**src/rtl/fetch_queue_unit_pkg.sv**
```systemverilog
// Shared fetch-stage definitions.
// Holds the datapath width, instruction size, default reset PC, the NOP
// encoding used downstream for slot filling, the {pc, instr} fetch-entry
// type and a helper that word-aligns a byte address.
package fetch_queue_unit_pkg;

  localparam int          XLEN             = 32;
  localparam int          INSTR_BYTES      = 4;
  localparam logic [31:0] DEFAULT_RESET_PC = 32'h0000_0000;
  localparam logic [31:0] NOP_INSTR        = 32'h0000_0013;  // addi x0, x0, 0

  typedef struct packed {
    logic [XLEN-1:0] pc;
    logic [XLEN-1:0] instr;
  } fetch_entry_t;

  // Instructions are word-aligned, so the low two address bits are dropped.
  function automatic logic [XLEN-1:0] align_pc(input logic [XLEN-1:0] pc);
    return {pc[XLEN-1:2], 2'b00};
  endfunction

endpackage

```
**src/rtl/fetch_queue_unit_fifo.sv**
```systemverilog
// fetch_fifo: synchronous FIFO of fetch entries.
// Ports:
//   clk, rst     rising-edge clock, synchronous active-high reset
//   flush        drops all entries (pointers and count cleared)
//   push, pop    write/read strobes; push while full is legal when pop is set
//   wr_data      entry written at the write pointer on push
//   rd_data      entry at the read pointer (raw, not gated by occupancy)
//   count        current occupancy, 0..DEPTH
module fetch_fifo
  import fetch_queue_unit_pkg::*;
#(
  parameter int DEPTH = 4,
  parameter int CNT_W = $clog2(DEPTH + 1)
) (
  input  logic               clk,
  input  logic               rst,
  input  logic               flush,
  input  logic               push,
  input  logic               pop,
  input  fetch_entry_t       wr_data,
  output fetch_entry_t       rd_data,
  output logic [CNT_W-1:0]   count
);

  localparam int PTR_W = $clog2(DEPTH);

  fetch_entry_t           r_mem [DEPTH];
  logic [PTR_W-1:0]       r_wr_ptr;
  logic [PTR_W-1:0]       r_rd_ptr;
  logic [CNT_W-1:0]       r_count;

  // Pointers wrap naturally because DEPTH is a power of two.
  // NOTE: sequential state uses non-blocking assignments so every register
  // samples pre-edge values regardless of statement order.
  always_ff @(posedge clk) begin
    if (rst || flush) begin
      r_wr_ptr <= '0;
      r_rd_ptr <= '0;
      r_count  <= '0;
    end else begin
      if (push) r_wr_ptr <= r_wr_ptr + PTR_W'(1);
      if (pop)  r_rd_ptr <= r_rd_ptr + PTR_W'(1);
      r_count <= r_count + CNT_W'(push) - CNT_W'(pop);
    end
  end

  // NOTE: the storage array has no reset; occupancy is tracked by the count,
  // so stale contents are never observed and the array maps to plain RAM.
  always_ff @(posedge clk) begin
    if (push && !flush && !rst) r_mem[r_wr_ptr] <= wr_data;
  end

  assign rd_data = r_mem[r_rd_ptr];
  assign count   = r_count;

endmodule

```
**src/rtl/fetch_queue_unit.sv**
```systemverilog
// fetch_queue_unit: fetch stage in front of an asynchronous instruction ROM.
// Owns the fetch PC, captures the ROM word in the same cycle and queues
// {pc, instr} pairs for the downstream decode over a valid/ready handshake.
// Ports:
//   clk, rst                 rising-edge clock, synchronous active-high reset
//   imem_addr / imem_data    ROM byte address (= fetch PC) and its read data
//   redirect_valid/_pc       flush the queue and restart fetch at redirect_pc
//   out_valid/_ready         head-entry handshake
//   out_instr, out_pc        head entry, forced to 0 while the queue is empty
//   fq_count                 queue occupancy
module fetch_queue_unit
  import fetch_queue_unit_pkg::*;
#(
  parameter logic [31:0] RESET_PC = DEFAULT_RESET_PC,
  parameter int          FQ_DEPTH = 4,                    // power of two, >= 2
  parameter int          CNT_W    = $clog2(FQ_DEPTH + 1)
) (
  input  logic              clk,
  input  logic              rst,
  output logic [31:0]       imem_addr,
  input  logic [31:0]       imem_data,
  input  logic              redirect_valid,
  input  logic [31:0]       redirect_pc,
  output logic              out_valid,
  input  logic              out_ready,
  output logic [31:0]       out_instr,
  output logic [31:0]       out_pc,
  output logic [CNT_W-1:0]  fq_count
);

  logic [31:0]      r_fetch_pc;
  logic             w_push;
  logic             w_pop;
  logic             w_valid;
  logic [CNT_W-1:0] w_count;
  fetch_entry_t     w_wr_entry;
  fetch_entry_t     w_head;

  assign w_valid = (w_count != '0);
  assign w_pop   = w_valid & out_ready;
  // A full queue still accepts the fetch when the head leaves this cycle.
  assign w_push  = !redirect_valid & ((w_count < CNT_W'(FQ_DEPTH)) | w_pop);

  assign w_wr_entry.pc    = r_fetch_pc;
  assign w_wr_entry.instr = imem_data;

  // Reset beats redirect, and redirect beats the sequential advance.
  always_ff @(posedge clk) begin
    if (rst) begin
      r_fetch_pc <= align_pc(RESET_PC);
    end else if (redirect_valid) begin
      r_fetch_pc <= align_pc(redirect_pc);
    end else if (w_push) begin
      r_fetch_pc <= r_fetch_pc + 32'(INSTR_BYTES);  // wraps modulo 2^32
    end
  end

  fetch_fifo #(
    .DEPTH (FQ_DEPTH),
    .CNT_W (CNT_W)
  ) u_fifo (
    .clk     (clk),
    .rst     (rst),
    .flush   (redirect_valid),
    .push    (w_push),
    .pop     (w_pop),
    .wr_data (w_wr_entry),
    .rd_data (w_head),
    .count   (w_count)
  );

  // The ROM address is the PC register alone, so no loop forms through the
  // combinational ROM back into push/pop.
  assign imem_addr = r_fetch_pc;
  assign fq_count  = w_count;
  assign out_valid = w_valid;

  // NOTE: every output of this always_comb is given a default first, so no
  // path leaves it unassigned and no latch is inferred.
  always_comb begin
    out_pc    = '0;
    out_instr = '0;
    if (w_valid) begin
      out_pc    = w_head.pc;
      out_instr = w_head.instr;
    end
  end

endmodule

```
**config.mk**
```make
export PLATFORM = asap7
export DESIGN_NAME = fetch_queue_unit
export DESIGN_NICKNAME = d
export VERILOG_FILES = /design/src/rtl/fetch_queue_unit_pkg.sv /design/src/rtl/fetch_queue_unit_fifo.sv /design/src/rtl/fetch_queue_unit.sv
export SDC_FILE = /design/constraint.sdc
export NUM_CORES = 1
export LEC_CHECK = 0
export ABC_AREA = 1
export ABC_CLOCK_PERIOD_IN_PS = 200
export BUFFER_PORTS_ARGS = -buffer_cell BUFx4_ASAP7_75t_R
export CORE_MARGIN = 2.5
export CORE_UTILIZATION = 45
export CORNER = BC
export DETAILED_ROUTE_END_ITERATION = 6
export PLACE_DENSITY = 0.68
export SYNTH_ARGS = -nofsm -noshare
export SYNTH_HDL_FRONTEND = slang
export SYNTH_SLANG_ARGS = --single-unit
```
**constraint.sdc**
```tcl
# times in ps, capacitances in fF
create_clock -name clk -period 200 [get_ports clk]
set_input_delay 0 -clock clk [delete_from_list [all_inputs] [get_ports clk]]
set_output_delay 0 -clock clk [all_outputs]
set_load 0.5 [all_outputs]
```
==> flow_metrics.py, run 1 <==
metrics = {
    "detailed_routing": {
        "drcViolationCount": 0,
        "ant_nets": 0,
        "wl_um": 5180,
        "drt_iter0_drc": 219,
        "vias": 15565,
        "via_per_inst": 7.15,
        "wl_per_cell_um": 2.38,
        "drtPass1Iterations": 4,
    },
    "min_path": {
        "hold_depth": 7,
        "worstHoldPathType": "input port to register",
        "hold_start": "redirect_pc[3]",
        "hold_end": "imem_addr[3]$_SDFFE_PP0P_",
    },
    "sta": {
        "period_minus_slack_ps": 248,
        "tns_ps": -3019,
        "fmax_ghz": 4.04,
        "fin_ws_ps": -47.7,
        "rsz0062_at_grt": "true",
        "drv_slew": 0,
        "fin_crit_sh_pct": 124,
        "worst_slew_pin_slew_ps": 95.7,
        "relSlewSlack_pct": 70.1,
        "hold_viol_final": 0,
        "setup_viol": 158,
        "finClkSkew_ps": 5.22,
        "holdWs_ps": 4.03,
    },
    "floorplanning": {
        "die-area_um2": 668,
        "initial_core_util_pct": 45.8,
        "io_pins": 168,
        "core_area_um2": 427,
        "core.rowCount": 76,
        "die_h_um": 25.8,
        "die_x_um": 25.8,
    },
    "worst_setup_path": {
        "cp_max_fo": 62,
        "worstReg2RegEnd": "u_fifo.r_mem[3][18]$_DFFE_PP_",
        "crit_family": "buffers and inverters",
        "worstSetupStartpointType": "register",
        "critPathMaxStageDelay_ps": 44,
        "cp.arrival_ps": 248,
        "critPathKind": "register to output pin",
        "crit_chain": "BUFx8 -> AO21x1 -> AO21x1 -> AOI21x1 -> BUFx4",
        "r2r-start": "u_fifo.count[2]$_SDFF_PP0_",
        "end_kind": "output pin",
        "crit_required_ps": 200,
        "crit_buf_inv": 2,
        "slowest_stage": "DFFHQNx1",
        "reg2reg_slack_ps": -13,
        "ff2ff_path_depth": 7,
        "crit_top_cell": "AO21x1",
    },
    "run_status": {
        "violations": "negative setup slack",
        "status": "complete, but fails checks",
    },
    "finish": {
        "finalInstanceArea_um2": 265,
        "synthToLayoutAreaGrowth_pct": 35.3,
        "fin_util_pct": 62.0,
        "antennaDiodeCount": 0,
        "final_common_cell": "BUFx2",
        "most-common-layout-cells": "BUFx2, DFFHQNx1, AO21x1, OA21x2, NAND2x1",
        "drive_above_1_share_pct": 51.3,
        "final_nets": 2075,
    },
    "place": {
        "dp_hpwl_um": 3010,
        "globalplace.congestion": 0.529,
        "dpl_worst_slack_ps": -3.76,
        "placed_area_um2": 217,
        "port_buffers": 161,
    },
    "pwr": {
        "power_frac_comb_pct": 23.0,
        "intPower_w": 0.00462,
        "peakVddDrop_v": 0.00760,
        "p_sw_w": 0.00158,
        "swShare_pct": 25.4,
        "p_seq_share_pct": 47.4,
        "p_leak_nw": 195,
        "power_density_nw_per_um2": 23400,
        "clkPwrFrac_pct": 29.6,
    },
    "clock_tree": {
        "clock_path_buffers": 3,
        "h-tree-depth": 2,
        "numClockSinks": 287,
        "tritoncts": "built",
        "clk_pin_slew_worst_paths_ps": 12,
        "numCtsBuffers": 36,
        "insertion_delay_ps": 73,
        "ctsRootBufferMaster": "BUFx4",
    },
    "flow_run": {
        "maxCapViolations": 0,
    },
    "global_route": {
        "grt_util_m2_pct": 19.6,
        "grt_start_max_net_pins": 63,
        "grt-busiest-layer": "M2",
        "grt_usage_pct": 8.73,
        "grt_remaining_overflow": 0,
        "grt_pass1_vias": 14281,
        "grt_pass1_wl_um": 7640,
        "m4_usage_pct": 3.19,
        "m3_usage_pct": 17.7,
    },
    "synthesis": {
        "ys_warn_count": 1,
        "async_reset_ff_share_pct": 0,
        "synth_top_area_share_pct": 42.8,
        "avgSynthCellArea_um2": 0.132,
        "yosysTopAreaCell": "DFFHQNx1",
        "synth_area_leaders": "DFFHQNx1, OA21x2, NAND2x1, AO21x1, AOI21x1",
        "synth_area_um2": 196,
        "ys_ff_latch": 287,
        "netlist_instances": 1479,
        "ys_types": 36,
        "ys.flop_type": "DFFHQNx1",
        "ys_seq_area_share_pct": 42.8,
    },
}
-- timing repair --
item	in CTS	in global routing
endpoints found under the setup margin	62	195
hold endpoints to repair	188	0
pin swaps	19	29
resized for setup	78	124
cloned	13	19
setup buffers	5	15
hold buffers	307	0
-- flip-flops by register name, indices dropped and copies added (netlist names), named ones only --
register,cells
u_fifo.r_rd_ptr,2
imem_addr,30
u_fifo.r_mem,248
u_fifo.r_wr_ptr,2
u_fifo.count,3
-- worst register-to-register path, stage by stage, from the launching register on --
cell and delay, ps:
DFFHQNx1 41, BUFx3 17, NOR2x2 13, OR5x2 55
BUFx6f 26, BUFx12f 20, NAND2x2 14, OA21x2 16
-- cells in the mapped netlist (2+ instances only) --
cell type,number
DFFHQNx1,287
NOR2x1,27
AO21x1,264
INVx3,3
OR2x2,3
INVx1,41
AOI21x1,80
INVx2,5
AND3x4,2
OA21x2,260
AND4x1,4
NAND2x2,5
NOR2x2,6
NAND2x1,288
BUFx3,45
OAI21x1,12
BUFx4f,6
AO32x1,4
AND2x2,13
AND3x1,14
AO22x1,11
BUFx6f,4
NAND3x1,3
OR5x1,2
XOR2x2,8
OR4x1,3
AOI22x1,11
BUFx2,60
-- per-layer routing --
metal	wire length, µm	share of wire [%]
M7	0	0
M6	0	0
M5	127	2.5
M4	578	11
M3	2500	48
M2	1970	38
-- cell families (layout without fill, tap and decap cells) --
| group | after synthesis | in the layout | synth area share, % |
|---|---|---|---|
| buffers and inverters | 165 | 709 | 6.13 |
| XOR/XNOR | 8 | 8 | 0.656 |
| adder cells (fa/ha/maj) | 1 | 1 | 0.104 |
| flip-flops | 287 | 287 | 42.8 |
| AND/OR/NAND/NOR | 373 | 373 | 17.5 |
| AO/OA/AOI/OAI | 644 | 644 | 32.8 |
| other | 1 | 4 | 0.0224 |
-- power by group through the flow --
stage	sequential (W)	clock (W)	combinational [W]
floorplan	0.00297	0	0.000960
global placement	0.00298	0	0.00121
detailed placement	0.00298	0	0.00122
CTS	0.00292	0.00184	0.00138
global route	0.00296	0.00192	0.00149
finish	0.00294	0.00183	0.00143
-- worst max path at each step --
| stage | start | end | cells past startpoint |
|---|---|---|---|
| CTS | register | out_pc[9] | 6 |
| finish | register | out_instr[5] | 5 |
| global placement | u_fifo.count[2]$_SDFF_PP0_ | u_fifo.count[2]$_SDFF_PP0_ | 8 |
| global route | register | out_instr[5] | 5 |
| detailed placement | u_fifo.count[2]$_SDFF_PP0_ | u_fifo.count[2]$_SDFF_PP0_ | 8 |
| floorplan | u_fifo.count[2]$_SDFF_PP0_ | u_fifo.count[2]$_SDFF_PP0_ | 8 |
-- stage by stage --
| step | instances | power (W) |
|---|---|---|
| 2_1_floorplan | 1482 | 0.00393 |
| 3_3_place_gp | 1762 | 0.00419 |
| 3_5_place_dp | 1762 | 0.00420 |
| 4_1_cts | 2145 | 0.00615 |
| 5_1_grt | 2178 | 0.00636 |
| 6_report | 2178 | 0.00620 |
-- layout make-up --
cell class,count,area [µm²]
sequential,287,83.7
clock buffer,54,8.16
inverter,50,2.48
tie,4,0.175
clock inverter,4,0.539
tap,152,4.43
fill,2020,162
timing repair buffer,601,61.2
multi-input combinational,1026,104
(Power assumes the default switching activity.)
==> inputs of run 2 (changes only) <==
Settings changed: CORE_UTILIZATION 45 to 40, PLACE_DENSITY 0.68 to unset.
==> flow_metrics.py, run 2 (synthesized netlist as in run 1, its figures left out) <==
metrics = {
    "clock_tree": {
        "h-tree-depth": 1,
        "tritoncts": "built",
        "clock_path_buffers": 3,
        "clk_pin_slew_worst_paths_ps": 15,
        "insertion_delay_ps": 68,
        "numCtsBuffers": 17,
        "numClockSinks": 287,
        "ctsRootBufferMaster": "BUFx8",
    },
    "detailed_routing": {
        "wl_m3_um": 2730,
        "top_layer": "M5",
        "ant_nets": 0,
        "vias": 15691,
        "wl_m4_um": 545,
        "drtPass1Iterations": 4,
        "m2_length_um": 2260,
        "wl_per_cell_um": 2.64,
        "drcViolationCount": 0,
        "wl_um": 5690,
        "drt_iter0_drc": 277,
        "via_per_inst": 7.29,
    },
    "sta": {
        "worst_slew_pin_slew_ps": 67.4,
        "drv_slew": 0,
        "rsz0062_at_grt": "true",
        "relSlewSlack_pct": 79.0,
        "fin_crit_sh_pct": 116,
        "finClkSkew_ps": 6.55,
        "period_minus_slack_ps": 233,
        "fin_ws_ps": -32.9,
        "setup_viol": 277,
        "fmax_ghz": 4.29,
        "hold_viol_final": 0,
    },
    "global_route": {
        "grt_remaining_overflow": 0,
        "grt_usage_pct": 8.15,
        "grt_pass1_vias": 13780,
        "grt_start_max_net_pins": 41,
        "grt_pass1_wl_um": 7750,
    },
    "finish": {
        "drive_above_1_share_pct": 51.9,
        "multi_input_area_um2": 106,
        "final_nets": 2051,
        "stdcell_count": 2153,
        "antennaDiodeCount": 0,
        "largest_reg_flops": 248,
        "top_register": "u_fifo.r_mem",
        "fin_util_pct": 55.4,
        "synthToLayoutAreaGrowth_pct": 36.6,
        "fill_cells": 2448,
        "seqCellArea_um2": 83.7,
        "finalInstanceArea_um2": 267,
        "final_common_cell": "DFFHQNx1",
        "most-common-layout-cells": "DFFHQNx1, AO21x1, BUFx2, OA21x2, NAND2x1",
    },
    "flow_run": {
        "maxCapViolations": 0,
    },
    "worst_setup_path": {
        "critPathKind": "register to output pin",
        "slowest_stage": "DFFHQNx2",
        "crit_family": "buffers and inverters",
        "cp.arrival_ps": 233,
        "cp_max_fo": 8,
        "crit_required_ps": 200,
        "crit_chain": "BUFx6f -> BUFx12f -> BUFx10 -> AO21x1 -> AO21x1 -> AOI21x1 -> BUFx4",
        "crit_top_cell": "AO21x1",
        "worstSetupStartpointType": "register",
        "end_kind": "output pin",
        "critPathMaxStageDelay_ps": 47,
        "crit_buf_inv": 4,
    },
    "pwr": {
        "power_density_nw_per_um2": 22700,
        "p_leak_nw": 205,
        "total_power_w": 0.00606,
        "peakVddDrop_v": 0.0159,
    },
    "place": {
        "port_buffers": 161,
        "dpl_worst_slack_ps": -2.51,
        "placed_area_um2": 215,
        "globalplace.congestion": 0.533,
        "dp_hpwl_um": 3240,
        "place_inst": 1762,
    },
    "floorplanning": {
        "io_pins": 168,
        "die_h_um": 27.1,
        "die_x_um": 27.1,
        "core_area_um2": 482,
        "die-area_um2": 735,
        "initial_core_util_pct": 40.6,
        "core.rowCount": 81,
    },
    "run_status": {
        "status": "complete, but fails checks",
        "violations": "negative setup slack",
    },
    "min_path": {
        "worstHoldPathType": "input port to register",
    },
}
[run 2: cell count changes in the layout (fill, tap and decap cells not counted), moves of 7 or more]
cell	delta
BUFx4f	+10
NAND2x2	+32
BUFx6f	+18
BUFx8	-31
BUFx3	+7
BUFx2	-55
BUFx4	-8
BUFx16f	+14
BUFx12f	+7
NAND2x1	-28
[run 2: power by group]
part           total (W)  switching, W  internal [W]
registers        0.00295      0.000274       0.00268
logic            0.00144      0.000520      0.000923
clock network    0.00166      0.000796      0.000864
[run 2: worst paths after layout]
check / from / end / slack [ps] / cells past startpoint
worst max-delay path: register / out_instr[0] / -33 / 7
worst min-delay path: redirect_pc[28] / imem_addr[28]$_SDFFE_PP0P_ / 2 / 7
worst max register to register: u_fifo.count[2]$_SDFF_PP0_ / u_fifo.r_mem[3][17]$_DFFE_PP_ / -24 / 9
worst min register to register: u_fifo.r_mem[2][50]$_DFFE_PP_ / u_fifo.r_mem[2][50]$_DFFE_PP_ / 44 / 2
[run 2: cell type report]
cell class	instances	area share (%)
Multi-Input combinational cell	1030	39.8
Sequential cell	287	31.3
Timing Repair Buffer	591	23.7
Clock buffer	24	2.30
Tap cell	162	1.77
Inverter	50	0.922
Clock inverter	4	0.136
Tie cell	4	0.0655
Timing Repair inverter	1	0.0218
[run 2: repair_timing]
item / in CTS / in global routing
setup buffers: 5 / 37
gates resized for setup: 101 / 239
pin swaps: 55 / 32
hold endpoints to repair: 168 / 0
cloned: 15 / 44
hold buffers: 263 / 0
endpoints found under the setup margin: 62 / 194
[run 2: metal layers]
metal	track usage (%)	up-vias
M1	-	5999
M2	19.1	8720
M3	16.4	849
M4	2.42	123
M5	1.50	0
M6	0	0
M7	0	-
[run 2: through the flow]
stage                     hold slack, ps  setup TNS (ps)
after floorplan                     2.64           -29.9
after global routing               0.702           -5475
final                               1.97           -3990
after detailed placement            21.1           -13.1
after global placement              21.0           -3.17
after CTS                         0.0537           -1798
[run 2: worst min-delay path: cells and delay by family]
family / cells / cell delay (ps)
AO/OA/AOI/OAI: 2 / 13
buffers and inverters: 5 / 67
==> inputs of run 3 (changes only) <==
Settings changed: CORE_MARGIN 2.5 to unset, GPL_ROUTABILITY_DRIVEN set to 0.
==> flow_metrics.py, run 3 (synthesized netlist as in run 1, its figures left out) <==
metrics = {
    "run_status": {
        "status": "complete, but fails checks",
        "violations": "negative setup slack",
    },
    "worst_setup_path": {
        "crit_required_ps": 200,
        "slowest_stage": "DFFHQNx1",
        "cp.arrival_ps": 234,
        "crit_buf_inv": 2,
        "crit_chain": "AND3x2 -> BUFx12f -> AOI21x1 -> BUFx4f",
        "worstSetupStartpointType": "register",
        "crit_family": "flip-flops",
        "critPathKind": "register to output pin",
        "cp_max_fo": 30,
        "critPathMaxStageDelay_ps": 41,
        "end_kind": "output pin",
    },
    "clock_tree": {
        "numCtsBuffers": 17,
        "h-tree-depth": 1,
        "ctsRootBufferMaster": "BUFx8",
        "tritoncts": "built",
        "clock_path_buffers": 3,
        "insertion_delay_ps": 67,
        "clk_pin_slew_worst_paths_ps": 22,
        "numClockSinks": 287,
    },
    "detailed_routing": {
        "vias": 15247,
        "ant_nets": 0,
        "wl_per_cell_um": 2.38,
        "wl_um": 5050,
        "drtPass1Iterations": 5,
        "via_per_inst": 7.18,
        "drcViolationCount": 0,
        "drt_iter0_drc": 272,
    },
    "global_route": {
        "grt_start_max_net_pins": 43,
        "grt_remaining_overflow": 0,
        "grt_usage_pct": 9.83,
        "grt_pass1_vias": 13806,
        "grt_pass1_wl_um": 7440,
    },
    "pwr": {
        "peakVddDrop_v": 0.0148,
        "power_frac_comb_pct": 23.5,
        "p_leak_nw": 185,
        "p_sw_w": 0.00158,
        "intPower_w": 0.00440,
        "total_power_w": 0.00598,
        "p_seq_share_pct": 48.9,
        "power_density_nw_per_um2": 23200,
        "clkPwrFrac_pct": 27.6,
        "swShare_pct": 26.4,
    },
    "sta": {
        "fmax_ghz": 4.27,
        "rsz0062_at_grt": "true",
        "setup_viol": 107,
        "tns_ps": -1863,
        "period_minus_slack_ps": 234,
        "fin_ws_ps": -34.1,
        "fin_crit_sh_pct": 117,
        "relSlewSlack_pct": 65.3,
        "worst_slew_pin_slew_ps": 111,
        "finClkSkew_ps": 5.08,
        "drv_slew": 0,
        "hold_viol_final": 0,
    },
    "place": {
        "place_inst": 1769,
        "dpl_worst_slack_ps": -2.75,
        "dp_hpwl_um": 2920,
        "port_buffers": 161,
    },
    "finish": {
        "final_nets": 2021,
        "top_register": "u_fifo.r_mem",
        "drive_above_1_share_pct": 47.5,
        "antennaDiodeCount": 0,
        "synthToLayoutAreaGrowth_pct": 31.6,
        "most-common-layout-cells": "DFFHQNx1, BUFx2, NAND2x1, AO21x1, OA21x2",
        "stdcell_count": 2125,
        "final_common_cell": "DFFHQNx1",
        "largest_reg_flops": 248,
    },
    "floorplanning": {
        "core_area_um2": 483,
        "die_x_um": 24.1,
        "core.rowCount": 81,
        "die_h_um": 24.1,
        "die-area_um2": 581,
        "io_pins": 168,
        "initial_core_util_pct": 40.5,
    },
    "flow_run": {
        "maxCapViolations": 0,
    },
    "min_path": {
        "worstHoldPathType": "input port to register",
    },
}
run 3: cell types whose count changed in the layout (fill, tap and decap cells not counted), sizes merged:
cell   before  now
BUF       615  585
INV        55   59
NAND2     297  295
run 3: path summary, 6_finish.rpt:
kind / end / slack [ps] / depth (start not counted) / startpoint
min reg2reg: u_fifo.r_mem[3][19]$_DFFE_PP_ / 44 / 2 / u_fifo.r_mem[3][19]$_DFFE_PP_
max: out_instr[5] / -34 / 4 / u_fifo.count[1]$_SDFF_PP0_
min: u_fifo.r_mem[3][7]$_DFFE_PP_ / 0.9 / 6 / imem_data[7]
max reg2reg: u_fifo.r_mem[2][9]$_DFFE_PP_ / -5 / 7 / u_fifo.count[2]$_SDFF_PP0_
run 3: what timing repair did:
item | 4_1_cts | 5_1_grt
endpoints found under the setup margin | 62 | 194
pin swaps | 19 | 36
hold endpoints to repair | 167 | 0
setup buffers | 11 | 16
hold buffers | 266 | 0
gates cloned | 16 | 18
gates resized for setup | 106 | 130
run 3: tightest hold or removal path, delay by kind of cell:
kind | cells | cell delay, ps
buf+inv | 5 | 67
compound gates | 1 | 17
run 3: routing by layer:
layer	wire length, µm	vias up	global-route usage, %
M2	2140	8496	24.1
M5	105	0	1.60
M7	0	-	0
M1	-	5940	-
M4	386	105	2.16
M3	2420	706	19.9
M6	0	0	0
run 3: stage by stage:
stage	area (µm²)	util, %	hold WS, ps
2_1_floorplan	196	-	2.64
3_3_place_gp	216	44.7	21.7
3_5_place_dp	216	44.7	21.9
4_1_cts	248	51.4	0.0804
5_1_grt	257	53.3	0.884
6_report	257	53.3	0.930
run 3: power groups by stage:
stage          registers [W]  logic [W]  clock network [W]
5_1_grt              0.00294    0.00147            0.00172
6_report             0.00292    0.00141            0.00165
4_1_cts              0.00292    0.00136            0.00166
3_5_place_dp         0.00298    0.00121                  0
3_3_place_gp         0.00298    0.00120                  0
2_1_floorplan        0.00297   0.000960                  0
run 3: cell type report:
| cell class | count | area [µm²] |
|---|---|---|
| Clock buffer | 23 | 5.82 |
| Fill cell | 2441 | 226 |
| Timing Repair inverter | 2 | 0.233 |
| Tap cell | 162 | 4.72 |
| Sequential cell | 287 | 83.7 |
| Multi-Input combinational cell | 1028 | 101 |
| Inverter | 50 | 2.54 |
| Timing Repair Buffer | 562 | 57.9 |
| Clock inverter | 7 | 0.685 |
| Tie cell | 4 | 0.175 |
